==> config.mk <==
export PLATFORM = asap7
export DESIGN_NAME = cb_rc_seq
export DESIGN_NICKNAME = d
export VERILOG_FILES = /design/src/rtl/cb_rc_seq.sv
export SDC_FILE = /design/constraint.sdc
export NUM_CORES = 1
export LEC_CHECK = 0
export ABC_AREA = 1
export BUFFER_PORTS_ARGS = -buffer_cell BUFx2_ASAP7_75t_R
export CORE_MARGIN = 3
export CORE_UTILIZATION = 61
export CORNER = TC
export DETAILED_ROUTE_END_ITERATION = 16
export GPL_ROUTABILITY_DRIVEN = 0
export PLACE_DENSITY = 0.82
export SLEW_MARGIN = 0
export SYNTH_ARGS = -nofsm -noshare
export SYNTH_HDL_FRONTEND = slang
export SYNTH_SLANG_ARGS = --single-unit
==> constraint.sdc <==
# times in ps, capacitances in fF
create_clock -name clk -period 590 [get_ports clk]
set_clock_uncertainty 10 [all_clocks]
set_input_delay 118 -clock clk [delete_from_list [all_inputs] [get_ports clk]]
set_output_delay 118 -clock clk [all_outputs]
set_load 2 [all_outputs]
==> src/rtl/cb_rc_seq.sv <==
// -----------------------------------------------------------------------------
// cb_rc_seq -- covariance-block row/column sequence generator.
//
// Accepts one access request, then issues the CB_row/CB_col pairs of the
// requested rectangle (row-major, one per unstalled cycle) to the CB address
// generator. A valid/last token pipeline, AGD_LAT deep, tracks the address
// generator latency so addr_valid qualifies CB_base_addr and seq_done marks
// the end of the sequence.
//
// Optional feature macro: CB_SEQ_SYMM_EN
//   defined   : elements with col > row consume an issue cycle but are issued
//               with rc_valid=0 (lower-triangle reads only). The last token is
//               still emitted on (r1,c1).
//   undefined : every element of the rectangle is issued.
//
// Ports:
//   clk, sys_rst            clock, asynchronous active-high reset
//   req_valid / req_ready   request handshake (ready only in IDLE)
//   req_mode                0 pose, 1 column strip, 2 landmark block, 3 row strip
//   req_lm_idx              landmark index k
//   total_rows              state dimension N, sampled at accept
//   stall                   holds issue while in ISSUE
//   CB_row / CB_col         registered indices to the address generator
//   rc_valid                CB_row/CB_col valid
//   addr_valid, addr_last   rc_valid / last token delayed AGD_LAT cycles
//   seq_done                sequence fully drained (same as addr_last)
//   req_err                 one-cycle pulse for a rejected request
// -----------------------------------------------------------------------------
module cb_rc_seq #(
    parameter int ROW_LEN      = 10,
    parameter int MAX_LANDMARK = 500,
    parameter int AGD_LAT      = 5
) (
    input  logic               clk,
    input  logic               sys_rst,
    input  logic               req_valid,
    output logic               req_ready,
    input  logic [1:0]         req_mode,
    input  logic [ROW_LEN-1:0] req_lm_idx,
    input  logic [ROW_LEN-1:0] total_rows,
    input  logic               stall,
    output logic [ROW_LEN-1:0] CB_row,
    output logic [ROW_LEN-1:0] CB_col,
    output logic               rc_valid,
    output logic               addr_valid,
    output logic               addr_last,
    output logic               seq_done,
    output logic               req_err
);

    typedef enum logic [1:0] {
        S_IDLE  = 2'd0,
        S_ISSUE = 2'd1,
        S_DRAIN = 2'd2
    } state_t;

    state_t state_q, state_d;

    logic [ROW_LEN-1:0] r1_q, r1_d, c0_q, c0_d, c1_q, c1_d;
    logic [ROW_LEN-1:0] row_q, row_d, col_q, col_d;
    logic [ROW_LEN-1:0] cb_row_q, cb_row_d, cb_col_q, cb_col_d;
    logic               rc_valid_q, rc_valid_d;
    logic               last_q, last_d;
    logic               req_err_q, req_err_d;
    logic [AGD_LAT-1:0] vpipe_q, vpipe_d;
    logic [AGD_LAT-1:0] lpipe_q, lpipe_d;

    // Rectangle decode for the request currently on the input
    logic [ROW_LEN-1:0] lm_base;
    logic [ROW_LEN:0]   lm_end;
    logic [ROW_LEN-1:0] n_last;
    logic [ROW_LEN-1:0] rect_r0, rect_r1, rect_c0, rect_c1;
    logic               reject;
    logic               elem_en;
    logic               at_last;

    always_comb begin
        lm_base = ROW_LEN'(3) + (req_lm_idx << 1);
        // One extra bit so c+2 cannot wrap before the compare with N
        lm_end  = {1'b0, lm_base} + (ROW_LEN+1)'(2);
        n_last  = total_rows - ROW_LEN'(1);
        rect_r0 = lm_base;
        rect_r1 = lm_base + ROW_LEN'(1);
        rect_c0 = lm_base;
        rect_c1 = lm_base + ROW_LEN'(1);
        reject  = (req_lm_idx >= ROW_LEN'(MAX_LANDMARK)) ||
                  (lm_end > {1'b0, total_rows});
        case (req_mode)
            2'd0: begin
                rect_r0 = '0;
                rect_r1 = ROW_LEN'(2);
                rect_c0 = '0;
                rect_c1 = ROW_LEN'(2);
                reject  = (total_rows < ROW_LEN'(3));
            end
            2'd1: begin
                rect_r0 = '0;
                rect_r1 = n_last;
            end
            2'd3: begin
                rect_c0 = '0;
                rect_c1 = n_last;
            end
            default: ;
        endcase
    end

    // Suppress the upper triangle when symmetric reads are enabled
`ifdef CB_SEQ_SYMM_EN
    assign elem_en = (col_q <= row_q);
`else
    assign elem_en = 1'b1;
`endif

    assign at_last = (row_q == r1_q) && (col_q == c1_q);

    // Token pipelines: never stall, always shift
    generate
        for (genvar gi = 0; gi < AGD_LAT; gi++) begin : g_pipe
            if (gi == 0) begin : g_head
                assign vpipe_d[gi] = rc_valid_q;
                assign lpipe_d[gi] = last_q;
            end else begin : g_tail
                assign vpipe_d[gi] = vpipe_q[gi-1];
                assign lpipe_d[gi] = lpipe_q[gi-1];
            end
        end
    endgenerate

    always_comb begin
        state_d    = state_q;
        r1_d       = r1_q;
        c0_d       = c0_q;
        c1_d       = c1_q;
        row_d      = row_q;
        col_d      = col_q;
        cb_row_d   = cb_row_q;
        cb_col_d   = cb_col_q;
        rc_valid_d = 1'b0;
        last_d     = 1'b0;
        req_err_d  = 1'b0;
        case (state_q)
            S_IDLE: begin
                if (req_valid) begin
                    if (reject) begin
                        req_err_d = 1'b1;
                    end else begin
                        r1_d    = rect_r1;
                        c0_d    = rect_c0;
                        c1_d    = rect_c1;
                        row_d   = rect_r0;
                        col_d   = rect_c0;
                        state_d = S_ISSUE;
                    end
                end
            end
            S_ISSUE: begin
                if (!stall) begin
                    rc_valid_d = elem_en;
                    if (elem_en) begin
                        cb_row_d = row_q;
                        cb_col_d = col_q;
                    end
                    if (at_last) begin
                        last_d  = 1'b1;
                        state_d = S_DRAIN;
                    end else if (col_q == c1_q) begin
                        col_d = c0_q;
                        row_d = row_q + ROW_LEN'(1);
                    end else begin
                        col_d = col_q + ROW_LEN'(1);
                    end
                end
            end
            S_DRAIN: begin
                // Leave as the last token exits the pipeline
                if (lpipe_q[AGD_LAT-1]) begin
                    state_d = S_IDLE;
                end
            end
            default: state_d = S_IDLE;
        endcase
    end

    always_ff @(posedge clk or posedge sys_rst) begin
        if (sys_rst) begin
            state_q    <= S_IDLE;
            r1_q       <= '0;
            c0_q       <= '0;
            c1_q       <= '0;
            row_q      <= '0;
            col_q      <= '0;
            cb_row_q   <= '0;
            cb_col_q   <= '0;
            rc_valid_q <= 1'b0;
            last_q     <= 1'b0;
            req_err_q  <= 1'b0;
            vpipe_q    <= '0;
            lpipe_q    <= '0;
        end else begin
            state_q    <= state_d;
            r1_q       <= r1_d;
            c0_q       <= c0_d;
            c1_q       <= c1_d;
            row_q      <= row_d;
            col_q      <= col_d;
            cb_row_q   <= cb_row_d;
            cb_col_q   <= cb_col_d;
            rc_valid_q <= rc_valid_d;
            last_q     <= last_d;
            req_err_q  <= req_err_d;
            vpipe_q    <= vpipe_d;
            lpipe_q    <= lpipe_d;
        end
    end

    // Ready is held low while reset is asserted so every output reads 0
    assign req_ready  = (state_q == S_IDLE) && !sys_rst;
    assign CB_row     = cb_row_q;
    assign CB_col     = cb_col_q;
    assign rc_valid   = rc_valid_q;
    assign addr_valid = vpipe_q[AGD_LAT-1];
    assign addr_last  = lpipe_q[AGD_LAT-1];
    assign seq_done   = lpipe_q[AGD_LAT-1];
    assign req_err    = req_err_q;

endmodule

# ---- Word-level counts from Yosys, hierarchy flattened
# Cells that the tools add are included.
dict set report totals {
  ff_bits 85
  input_bits 26
  output_inout_bits 26
}
dict set report classes {
  muxes 31
  addsub 6
  bitwise_logic 2
  order_cmp 3
  n_eq_ne 13
  n_reduce_logical 14
}
# cell n
set op_table {}
lappend op_table {{$mux W10} 12}
lappend op_table {{$pmux W10 S2} 4}
lappend op_table {{$add A10 B1 Y10 const B} 3}
lappend op_table {{$eq A10 B10 Y1} 2}
lappend op_table {{$ne A2 B2 Y1 const B} 7}
lappend op_table {{$add A10 B2 Y11 const B} 1}
lappend op_table {{$gt A11 B10 Y1} 1}
lappend op_table {{$add A2 B10 Y10 const A} 1}
lappend op_table {{$ge A10 B9 Y1 const B} 1}
lappend op_table {{$lt A10 B2 Y1 const B} 1}
lappend op_table {{$mux W2} 5}
lappend op_table {{$reduce_and A5 Y1} 2}
lappend op_table {{$sub A10 B1 Y10 const B} 1}
lappend op_table {{$mux W1} 9}
lappend op_table {{$pmux W2 S3} 1}
lappend op_table {{$reduce_and A6 Y1} 1}
lappend op_table {{$eq A2 B1 Y1 const B} 2}
lappend op_table {{$eq A2 B2 Y1 const B} 2}
lappend op_table {{$logic_not A2 Y1} 2}
lappend op_table {{$reduce_or A2 Y1} 2}
lappend op_table {{$reduce_and A3 Y1} 1}
lappend op_table {{$logic_and A1 B1 Y1} 2}
lappend op_table {{$not A1 Y1} 2}
lappend op_table {{$reduce_and A2 Y1} 1}
lappend op_table {{3 further kinds} 3}

# ---- Logic depth before layout (Yosys ltp)
# Gate-level depths: netlist (run 1).
dict set report depth {
  ltp_word 8
  ltp_mapped 17
}

# ---- Least setup slack after synthesis (run 1)
# OpenSTA, ideal clock, no wires.
dict set report synth_timing {
  path_type {in2out}
  from {in sys_rst}
  to {out req_ready}
  path_stages 2
  path_slack_ps 5.3
  required_time_ps 462.0
  arrival_time_ps 456.7
  cell_sequence {INVx1 AND3x1}
}
dict set report synth_between {
  elab_chain_cells 2
}
# element line
set synth_lines {}
lappend synth_lines {{from (decl)} 35} ;# input logic sys_rst,
lappend synth_lines {{$logic_not A1 Y1} 218} ;# assign req_ready = (state_q == S_IDLE) && !sys_rst;
lappend synth_lines {{$logic_and A1 B1 Y1} 218}
lappend synth_lines {{to (decl)} 37} ;# output logic req_ready,
# Every way passes these cells.

# ---- Worst setup path after layout (run 1)
dict set report layout_timing {
  from {reg col_q[4]}
  to {reg col_q[7]}
}
dict set report layout_between {
  elab_chain_cells 5
}
# element line
set layout_lines {}
lappend layout_lines {{from (decl)} 60} ;# logic [ROW_LEN-1:0] row_q, row_d, col_q, col_d;
lappend layout_lines {{from (signal assigned)} 206} ;# col_q <= col_d;
lappend layout_lines {{$add A10 B1 Y10 or $eq A10 B10 Y1 (tied branches)} {171, 115, 167}}
lappend layout_lines {{$mux W10} 167} ;# end else if (col_q == c1_q) begin
lappend layout_lines {{$mux W10} 164} ;# if (at_last) begin
lappend layout_lines {{$mux W10} 158} ;# if (!stall) begin
lappend layout_lines {{$pmux W10 S2} 142} ;# case (state_q)
# Parallel ways exist; a longest one is shown, timed or not. The select of a mux whose other input is x is not followed.
# A chain may end at the register's enable or synchronous reset.

==> flow_summary.ini, run 1 <==
[clock_tree]
htreeDepth = 3
postCtsSetupBuffers = 0
root_buffer = BUFx4
clock_path_buffers = 2
cts-buffers-inserted = 9
holdBufCountCts = 0
clock-sinks = 85
clk_latency_ps = 67
clk_pin_slew_worst_paths_ps = 30
postCtsResizedCells = 0
cts_tree = done

[placement]
place_hpwl_um = 1560
place_area_um2 = 100
port_buffers = 51
post-place-cells = 918

[final_layout]
drive_above_1_share_pct = 20.9
final_cell_mix = INVx1, NAND2x1, DFFASRHQNx1, TIEHIx1, AO21x1
nets = 867
antenna_cells = 0
syn2layout_area_growth_pct = 11.4
final_area_um2 = 102
fillers = 732
final_common_cell = INVx1
stdcell_count = 934

[global_routing]
grt_max_degree = 86
grt_first_pass_wirelength_um = 3080
gr-total-overflow = 0
first_global_vias = 5984
gr-usage-all-layers_pct = 6.90

[run_status]
status = finished clean

[drt]
drt_wl_total_um = 1940
wl_per_cell_um = 2.07
wl_m2_um = 710
drtIter0Drc = 235
drc = 0
drt_pass1_iterations = 4
vias = 6626
m3WireLength_um = 972
vias_per_cell = 7.09
routed-wl-m4_um = 219
final_antenna_net_count = 0

[logic_synthesis]
ys_seq_elements = 85
syn-cell-area_um2 = 92.0
ys_types = 38
synth_cells = 713
avgSynthCellArea_um2 = 0.129
ys.warnings.count = 1
ys_seq_area_share_pct = 35.0

[floorplanning]
io_pins = 52
rows = 44
die_w_um = 18.3
start_util_pct = 63.4
coreArea_um2 = 145
die_h_um = 18.3
dieArea_um2 = 334

[timing]
drv_slew = 0
setup_tns_ps = 0
period_share_pct = 87.3
hold_viol = 0
tightest_slew_ps = 151
rsz0062_at_grt = no
setup_viol_count_final = 0
fmax_ghz = 1.94
maxSlewHeadroom_pct = 52.7
timing.hold.ws_ps = 33.3
finalWorstPathRequiredPeriod_ps = 515

[worst_setup_path]
end_kind = flip-flop
arrival_ps = 564
critPathRequiredTime_ps = 639
path_max_fanout = 13
worst-setup-path-type = reg -> reg
start_kind = flip-flop

[power_and_ir_drop]
power_density_nw_per_um2 = 8120
p_leak_nw = 64.9
p_total_mw = 0.832
peakVddDrop_v = 0.00273

[hold_path]
hold_path.class = reg -> reg

[run]
drv_cap = 0
-- metal layers --
layer	up-vias	global-route usage, %	part of all wire (%)
M7	-	0	0
M2	3644	15.9	37
M3	455	13.9	50
M5	0	1.56	1.8
M1	2497	-	-
M6	0	0	0
M4	30	1.86	11
-- flip-flops by register name, indices dropped and copies added, names as in the netlist, 5 cells and up --
signal	cells
r1_q	10
CB_col	10
c0_q	10
vpipe_q	5
lpipe_q	5
col_q	10
CB_row	10
c1_q	10
row_q	10
-- worst paths after layout --
path | start | end | slack, ps | cells past startpoint
setup reg to reg | col_q[4] | col_q[7] | 75 | 12
hold / removal | lpipe_q[2] | lpipe_q[3] | 33 | 1
hold reg to reg | lpipe_q[2] | lpipe_q[3] | 33 | 1
max in group asynchronous | sys_rst | c1_q[8] | 443 | 3
min in group asynchronous | sys_rst | c0_q[2] | 78 | 3
setup / recovery | col_q[4] | col_q[7] | 75 | 12
-- power by group --
| part | switching (mW) | leakage, nW | internal [mW] |
|---|---|---|---|
| clock network | 0.0663 | 1.93 | 0.0349 |
| logic | 0.250 | 49.3 | 0.192 |
| registers | 0.0477 | 13.7 | 0.241 |
-- area by class of cell --
class / instances / area (µm²) / area share, %
well taps: 88 / 2.57 / 2.50
clock inverters: 7 / 1.12 / 1.10
flip-flops and latches: 85 / 32.2 / 31.5
multi-input cells: 469 / 51.3 / 50.0
clock buffers: 9 / 0.919 / 0.897
repair buffers: 64 / 4.97 / 4.85
tie cells: 85 / 3.72 / 3.63
inverters: 127 / 5.66 / 5.52
-- cell usage after synthesis --
| library cell | n | share of area, % |
|---|---|---|
| OA21x2 | 16 | 1.8 |
| INVx2 | 3 | 0.19 |
| AND4x1 | 3 | 0.33 |
| XNOR2x2 | 13 | 2.3 |
| BUFx6f | 2 | 0.32 |
| BUFx3 | 7 | 0.67 |
| NAND2x2 | 4 | 0.63 |
| BUFx4f | 2 | 0.25 |
| OA211x2 | 1 | 0.13 |
| NAND3x2 | 1 | 0.32 |
| NOR3x1 | 2 | 0.35 |
| AO22x1 | 2 | 0.29 |
| OAI22x1 | 5 | 0.79 |
| AO21x2 | 3 | 0.33 |
| AND2x2 | 20 | 1.9 |
| INVx4 | 1 | 0.095 |
| NAND3x1 | 30 | 5.2 |
| DFFASRHQNx1 | 85 | 35 |
| NOR2x1 | 40 | 3.8 |
| AND5x1 | 2 | 0.25 |
| AND2x4 | 1 | 0.16 |
| OR4x1 | 1 | 0.11 |
| NOR3x2 | 1 | 0.32 |
| BUFx12f | 1 | 0.29 |
| OA22x2 | 3 | 0.48 |
| TIEHIx1 | 1 | 0.048 |
| AND3x1 | 33 | 3.1 |
| AOI21x1 | 29 | 3.7 |
| AO32x1 | 23 | 2.9 |
| OAI21x1 | 57 | 7.2 |
| AO21x1 | 58 | 5.5 |
| OR5x1 | 2 | 0.25 |
| BUFx2 | 19 | 1.5 |
| INVx1 | 123 | 5.8 |
| NAND2x1 | 86 | 8.2 |
| NOR2x2 | 4 | 0.63 |
| XOR2x2 | 25 | 4.4 |
| OR3x1 | 4 | 0.38 |
-- critical path, stage by stage (launching register included) --
cell and delay [ps]:
DFFASRHQNx1 81, INVx1 34, NAND2x1 14, AO21x1 21, OR4x1 35, NOR2x1 59, AND3x1 52, NOR2x1 21
NOR2x1 18, BUFx3 39, INVx1 62, NAND3x1 40, NAND2x1 13
-- stage by stage --
stage / setup slack [ps] / util (%)
4_1_cts: 85.7 / 70.7
3_3_place_gp: 30.5 / 69.3
3_5_place_dp: 20.9 / 69.3
5_1_grt: 56.5 / 70.7
6_report: 75.2 / 70.7
2_1_floorplan: 5.29 / -
-- kinds of logic after synthesis --
group	Yosys count	synth area share [%]
AOI/OAI and AO/OA	197	23.1
and+or+nand+nor	234	26.0
buffers and inverters	158	9.16
DFF	85	35.0
xor gates and xnor gates	38	6.63
other	1	0.0476
Note: power is estimated with default switching activity, not from simulation.
==> run 2: changes to the inputs <==
Settings changed: CORE_UTILIZATION 61 to 34, PLACE_DENSITY 0.82 to default.
==> run 2 against run 1 <==
  * Wire length is 5.6% higher
  * Count of clock-buffer cells in the layout unchanged
  * Sequential share of layout area shrank 0.40 points
  * Clock power barely moved
  * Via count fell by 2.1%
  * Sequential power about the same
  * Worst setup slack improved by 16 ps
  * First-iteration DRC count decreased by 46%
  * Register-to-register slack improved by 17 ps
  * Combinational power about the same
  * Critical endpoint is now col_q[2]
==> flow_summary.ini, run 2 (same netlist as run 1, synthesis figures left out) <==
[worst_setup_path]
cpMostUsedCell = OAI21x1
r2r-end = row_q[4]
start_kind = primary input
worst-setup-path-type = in -> reg
arrival_ps = 536
critPathBufInv = 3
reg2reg_depth = 12
r2r_slack_ps = 92
critPathRequiredTime_ps = 627
crit_family = simple AND/OR/NAND/NOR gates
path_max_fanout = 16
timing.rr.start = col_q[2]
end_kind = flip-flop
crit_chain = BUFx2, NAND3x2, NOR3x2, NAND2x2, XNOR2x2, XOR2x2, AOI21x1, NAND2x1, OAI21x1, OAI21x1, AOI21x1, BUFx3, OAI21x1, BUFx3, OAI21x1, NAND2x1
cp_slowest_cell = XNOR2x2
max_stage_delay_ps = 50

[drt]
drt_pass1_iterations = 4
drc = 0
drtIter0Drc = 127
final_antenna_net_count = 0
wl_per_cell_um = 2.11
vias = 6485
drt_wl_total_um = 2050
vias_per_cell = 6.69

[placement]
port_buffers = 51
place_hpwl_um = 1660
preCtsSetupSlack_ps = 21.0

[final_layout]
nets = 871
fillers = 1385
syn2layout_area_growth_pct = 12.8
final_common_cell = INVx1
drive_above_1_share_pct = 21.3
final_cell_mix = INVx1, NAND2x1, DFFASRHQNx1, TIEHIx1, AO21x1
antenna_cells = 0
multi_input_area_um2 = 51.3
regArea_um2 = 32.2

[timing]
tightest_slew_ps = 178
fmax_ghz = 2.00
setup_ws_ps = 90.9
setup_tns_ps = 0
period_share_pct = 84.6
finalWorstPathRequiredPeriod_ps = 499
timing.hold.ws_ps = 32.1
setup_viol_count_final = 0
maxSlewHeadroom_pct = 44.3
rsz0062_at_grt = no
drv_slew = 0
hold_viol = 0

[clock_tree]
cts_tree = done
clk_latency_ps = 67
root_buffer = BUFx4
htreeDepth = 3
postCtsResizedCells = 0
clock-sinks = 85
postCtsSetupBuffers = 0
holdBufCountCts = 0
cts-buffers-inserted = 9
clk_pin_slew_worst_paths_ps = 30
clock_path_buffers = 2

[floorplanning]
dieArea_um2 = 504
die_w_um = 22.4
io_pins = 52
die_h_um = 22.4
start_util_pct = 34.6
coreArea_um2 = 266
rows = 60

[hold_path]
holdPathEnd = lpipe_q[1]
hold_path.class = reg -> reg
hold_path_depth = 1
hp-start = lpipe_q[0]

[global_routing]
gr-total-overflow = 0
gr-usage-all-layers_pct = 4.84
grt_first_pass_wirelength_um = 3170
grt_max_degree = 86
first_global_vias = 5835

[power_and_ir_drop]
peakVddDrop_v = 0.00371
p_leak_nw = 65.5
power_density_nw_per_um2 = 8000

[run]
drv_cap = 0

[run_status]
status = finished clean
run 2: worst max path at each step:
stage | start | end | slack [ps] | cells past startpoint
after global placement | req_lm_idx[2] | state_q[0] | 27 | 16
after CTS | col_q[2] | row_q[1] | 92 | 12
after floorplan | sys_rst | req_ready | 5 | 2
after detailed placement | req_lm_idx[2] | col_q[2] | 21 | 16
after global routing | col_q[2] | row_q[2] | 71 | 12
final | req_lm_idx[2] | col_q[2] | 91 | 16
run 2: metrics by stage:
step / std cells / instance area, µm² / util (%) / total power, mW
6_report: 970 / 104 / 39.0 / 0.830
5_1_grt: 970 / 104 / 39.0 / 0.865
4_1_cts: 970 / 104 / 39.0 / 0.835
3_5_place_dp: 954 / 102 / 38.3 / 0.735
3_3_place_gp: 954 / 102 / 38.3 / 0.734
2_1_floorplan: 797 / 95.6 / - / 0.665
run 2: layout make-up:
type,count,area share [%]
multi-input cells,469,49.4
inverters,127,5.45
clock buffers,9,0.885
tie cells,85,3.58
flip-flops and latches,85,31.0
repair buffers,68,5.18
well taps,120,3.37
clock inverters,7,1.07
run 2: worst register-to-register path, stage delays in order (launching register included):
cell         delay [ps]
DFFASRHQNx1          72
INVx1                39
NAND2x1              15
AO21x1               22
OR4x1                38
NOR2x1               16
BUFx3                34
INVx1                51
AO21x1               36
BUFx3                33
INVx1                73
NAND3x1              25
NAND2x1              16
run 2: report_power, final:
group          total [mW]  switching (mW)  internal, mW
logic               0.441           0.247         0.194
registers           0.288          0.0469         0.241
clock network       0.102          0.0669        0.0347
run 2: per-layer routing:
metal / global-route usage (%) / wire length (µm) / vias up
M3: 8.93 / 938 / 262
M2: 11.8 / 882 / 3691
M5: 0.975 / 30 / 2
M7: 0 / 0 / -
M4: 1.87 / 193 / 25
M1: - / - / 2505
M6: 0 / 0 / 0
==> run 3: changes to the inputs <==
Clock period 590 ps to 440 ps, I/O delays scaled along.
==> run 3 against run 2 <==
  * Clock power grew 35%
  * Critical path depth rose by 1
  * Register-to-register slack got worse by 54 ps
  * Sequential cell count unchanged
  * Largest power group unchanged
  * Worst setup slack lost 71 ps
  * Sequential share of layout area shrank 2.0 points
  * Count of clock-buffer cells in the layout is 1 higher
  * Global-route usage up 0.22 points
==> flow_summary.ini, run 3 (same netlist as run 1, synthesis figures left out) <==
[run_status]
status = finished clean

[final_layout]
nets = 949
syn2layout_area_growth_pct = 20.7
fin_util_pct = 41.7
final_cell_mix = INVx1, DFFASRHQNx1, TIEHIx1, NAND2x1, BUFx3
final_common_cell = INVx1
drive_above_1_share_pct = 28.3
stdcell_count = 1048
antenna_cells = 0

[worst_setup_path]
critPathRequiredTime_ps = 476
end_kind = flip-flop
start_kind = primary input
arrival_ps = 456
path_max_fanout = 13
worst-setup-path-type = in -> reg

[timing]
maxSlewHeadroom_pct = 49.2
tightest_slew_ps = 162
rsz0062_at_grt = no
drv_slew = 0
timing.hold.ws_ps = 32.5
setup_viol_count_final = 0
hold_viol = 0
fmax_ghz = 2.38
finalWorstPathRequiredPeriod_ps = 420
setup_ws_ps = 20.2
period_share_pct = 95.4

[clock_tree]
cts_tree = done
holdBufCountCts = 0
clk_pin_slew_worst_paths_ps = 26
clock_path_buffers = 2
cts-buffers-inserted = 9
postCtsSetupBuffers = 0
clock-sinks = 85
root_buffer = BUFx4
htreeDepth = 3
clk_latency_ps = 67
postCtsResizedCells = 0

[drt]
drt_wl_total_um = 2110
wl_m2_um = 886
top_layer = M5
final_antenna_net_count = 0
drc = 0
vias_per_cell = 6.39
routed-wl-m4_um = 183
drt_pass1_iterations = 4
wl_per_cell_um = 2.01
drtIter0Drc = 105
vias = 6699
m3WireLength_um = 983

[floorplanning]
dieArea_um2 = 504
die_w_um = 22.4
die_h_um = 22.4
io_pins = 52
coreArea_um2 = 266
rows = 60
start_util_pct = 34.6

[global_routing]
gr-usage-all-layers_pct = 5.06
grt_first_pass_wirelength_um = 3290
first_global_vias = 6103
gr-total-overflow = 0
grt_max_degree = 86

[placement]
place_hpwl_um = 1740
preCtsSetupSlack_ps = -48.2
post-place-cells = 1032
port_buffers = 51

[run]
drv_cap = 0

[power_and_ir_drop]
power_density_nw_per_um2 = 10300
p_total_mw = 1.15
peakVddDrop_v = 0.00530
p_leak_nw = 77.0

[hold_path]
hold_path.class = reg -> reg
run 3: final cells by class:
cell class / count / area (µm²)
fillers: 1436 / 155
multi-input cells: 469 / 51.5
flip-flops and latches: 85 / 32.2
repair buffers: 146 / 12.7
inverters: 127 / 5.69
tie cells: 85 / 3.72
well taps: 120 / 3.50
clock buffers: 10 / 1.12
clock inverters: 6 / 0.554
run 3: stage by stage:
stage	TNS, ps	instance area (µm²)
2_1_floorplan	-1062	96.2
3_3_place_gp	-1811	109
3_5_place_dp	-1926	109
4_1_cts	0	111
5_1_grt	0	111
6_report	0	111
run 3: layer usage:
layer  track usage (%)  vias up
M1                   -     2661
M3                9.46      278
M7                   0        -
M6                   0        0
M4                1.77       34
M2                12.0     3726
M5                1.40        0
run 3: power by group:
| part | total (mW) | switching (mW) | internal, mW |
|---|---|---|---|
| combinational | 0.621 | 0.336 | 0.285 |
| clock | 0.138 | 0.0844 | 0.0536 |
| sequential | 0.386 | 0.0629 | 0.323 |
| total | 1.15 | 0.484 | 0.661 |
run 3: worst max-delay path: stages:
cell and delay [ps]:
BUFx2 24, NAND3x2 26, NOR3x2 23, BUFx3 30
XOR2x2 37, NAND2x1 11, AOI21x1 18, NOR2x1 16
AOI21x1 20, AOI21x1 15, OAI21x1 16, AOI21x1 22
BUFx6f 25, OAI21x1 20, BUFx6f 30, OAI21x1 14
NAND2x1 15
run 3: path summary, 6_finish.rpt:
| check | slack [ps] | cells after the start | end | start |
|---|---|---|---|---|
| max | 20 | 17 | col_q[0] | req_lm_idx[2] |
| min | 33 | 1 | vpipe_q[4] | vpipe_q[3] |
| max reg2reg | 39 | 13 | row_q[7] | col_q[4] |
| min reg2reg | 33 | 1 | vpipe_q[4] | vpipe_q[3] |
| max in group asynchronous | 320 | 3 | c1_q[2] | sys_rst |
| min in group asynchronous | 47 | 3 | CB_row[4] | sys_rst |
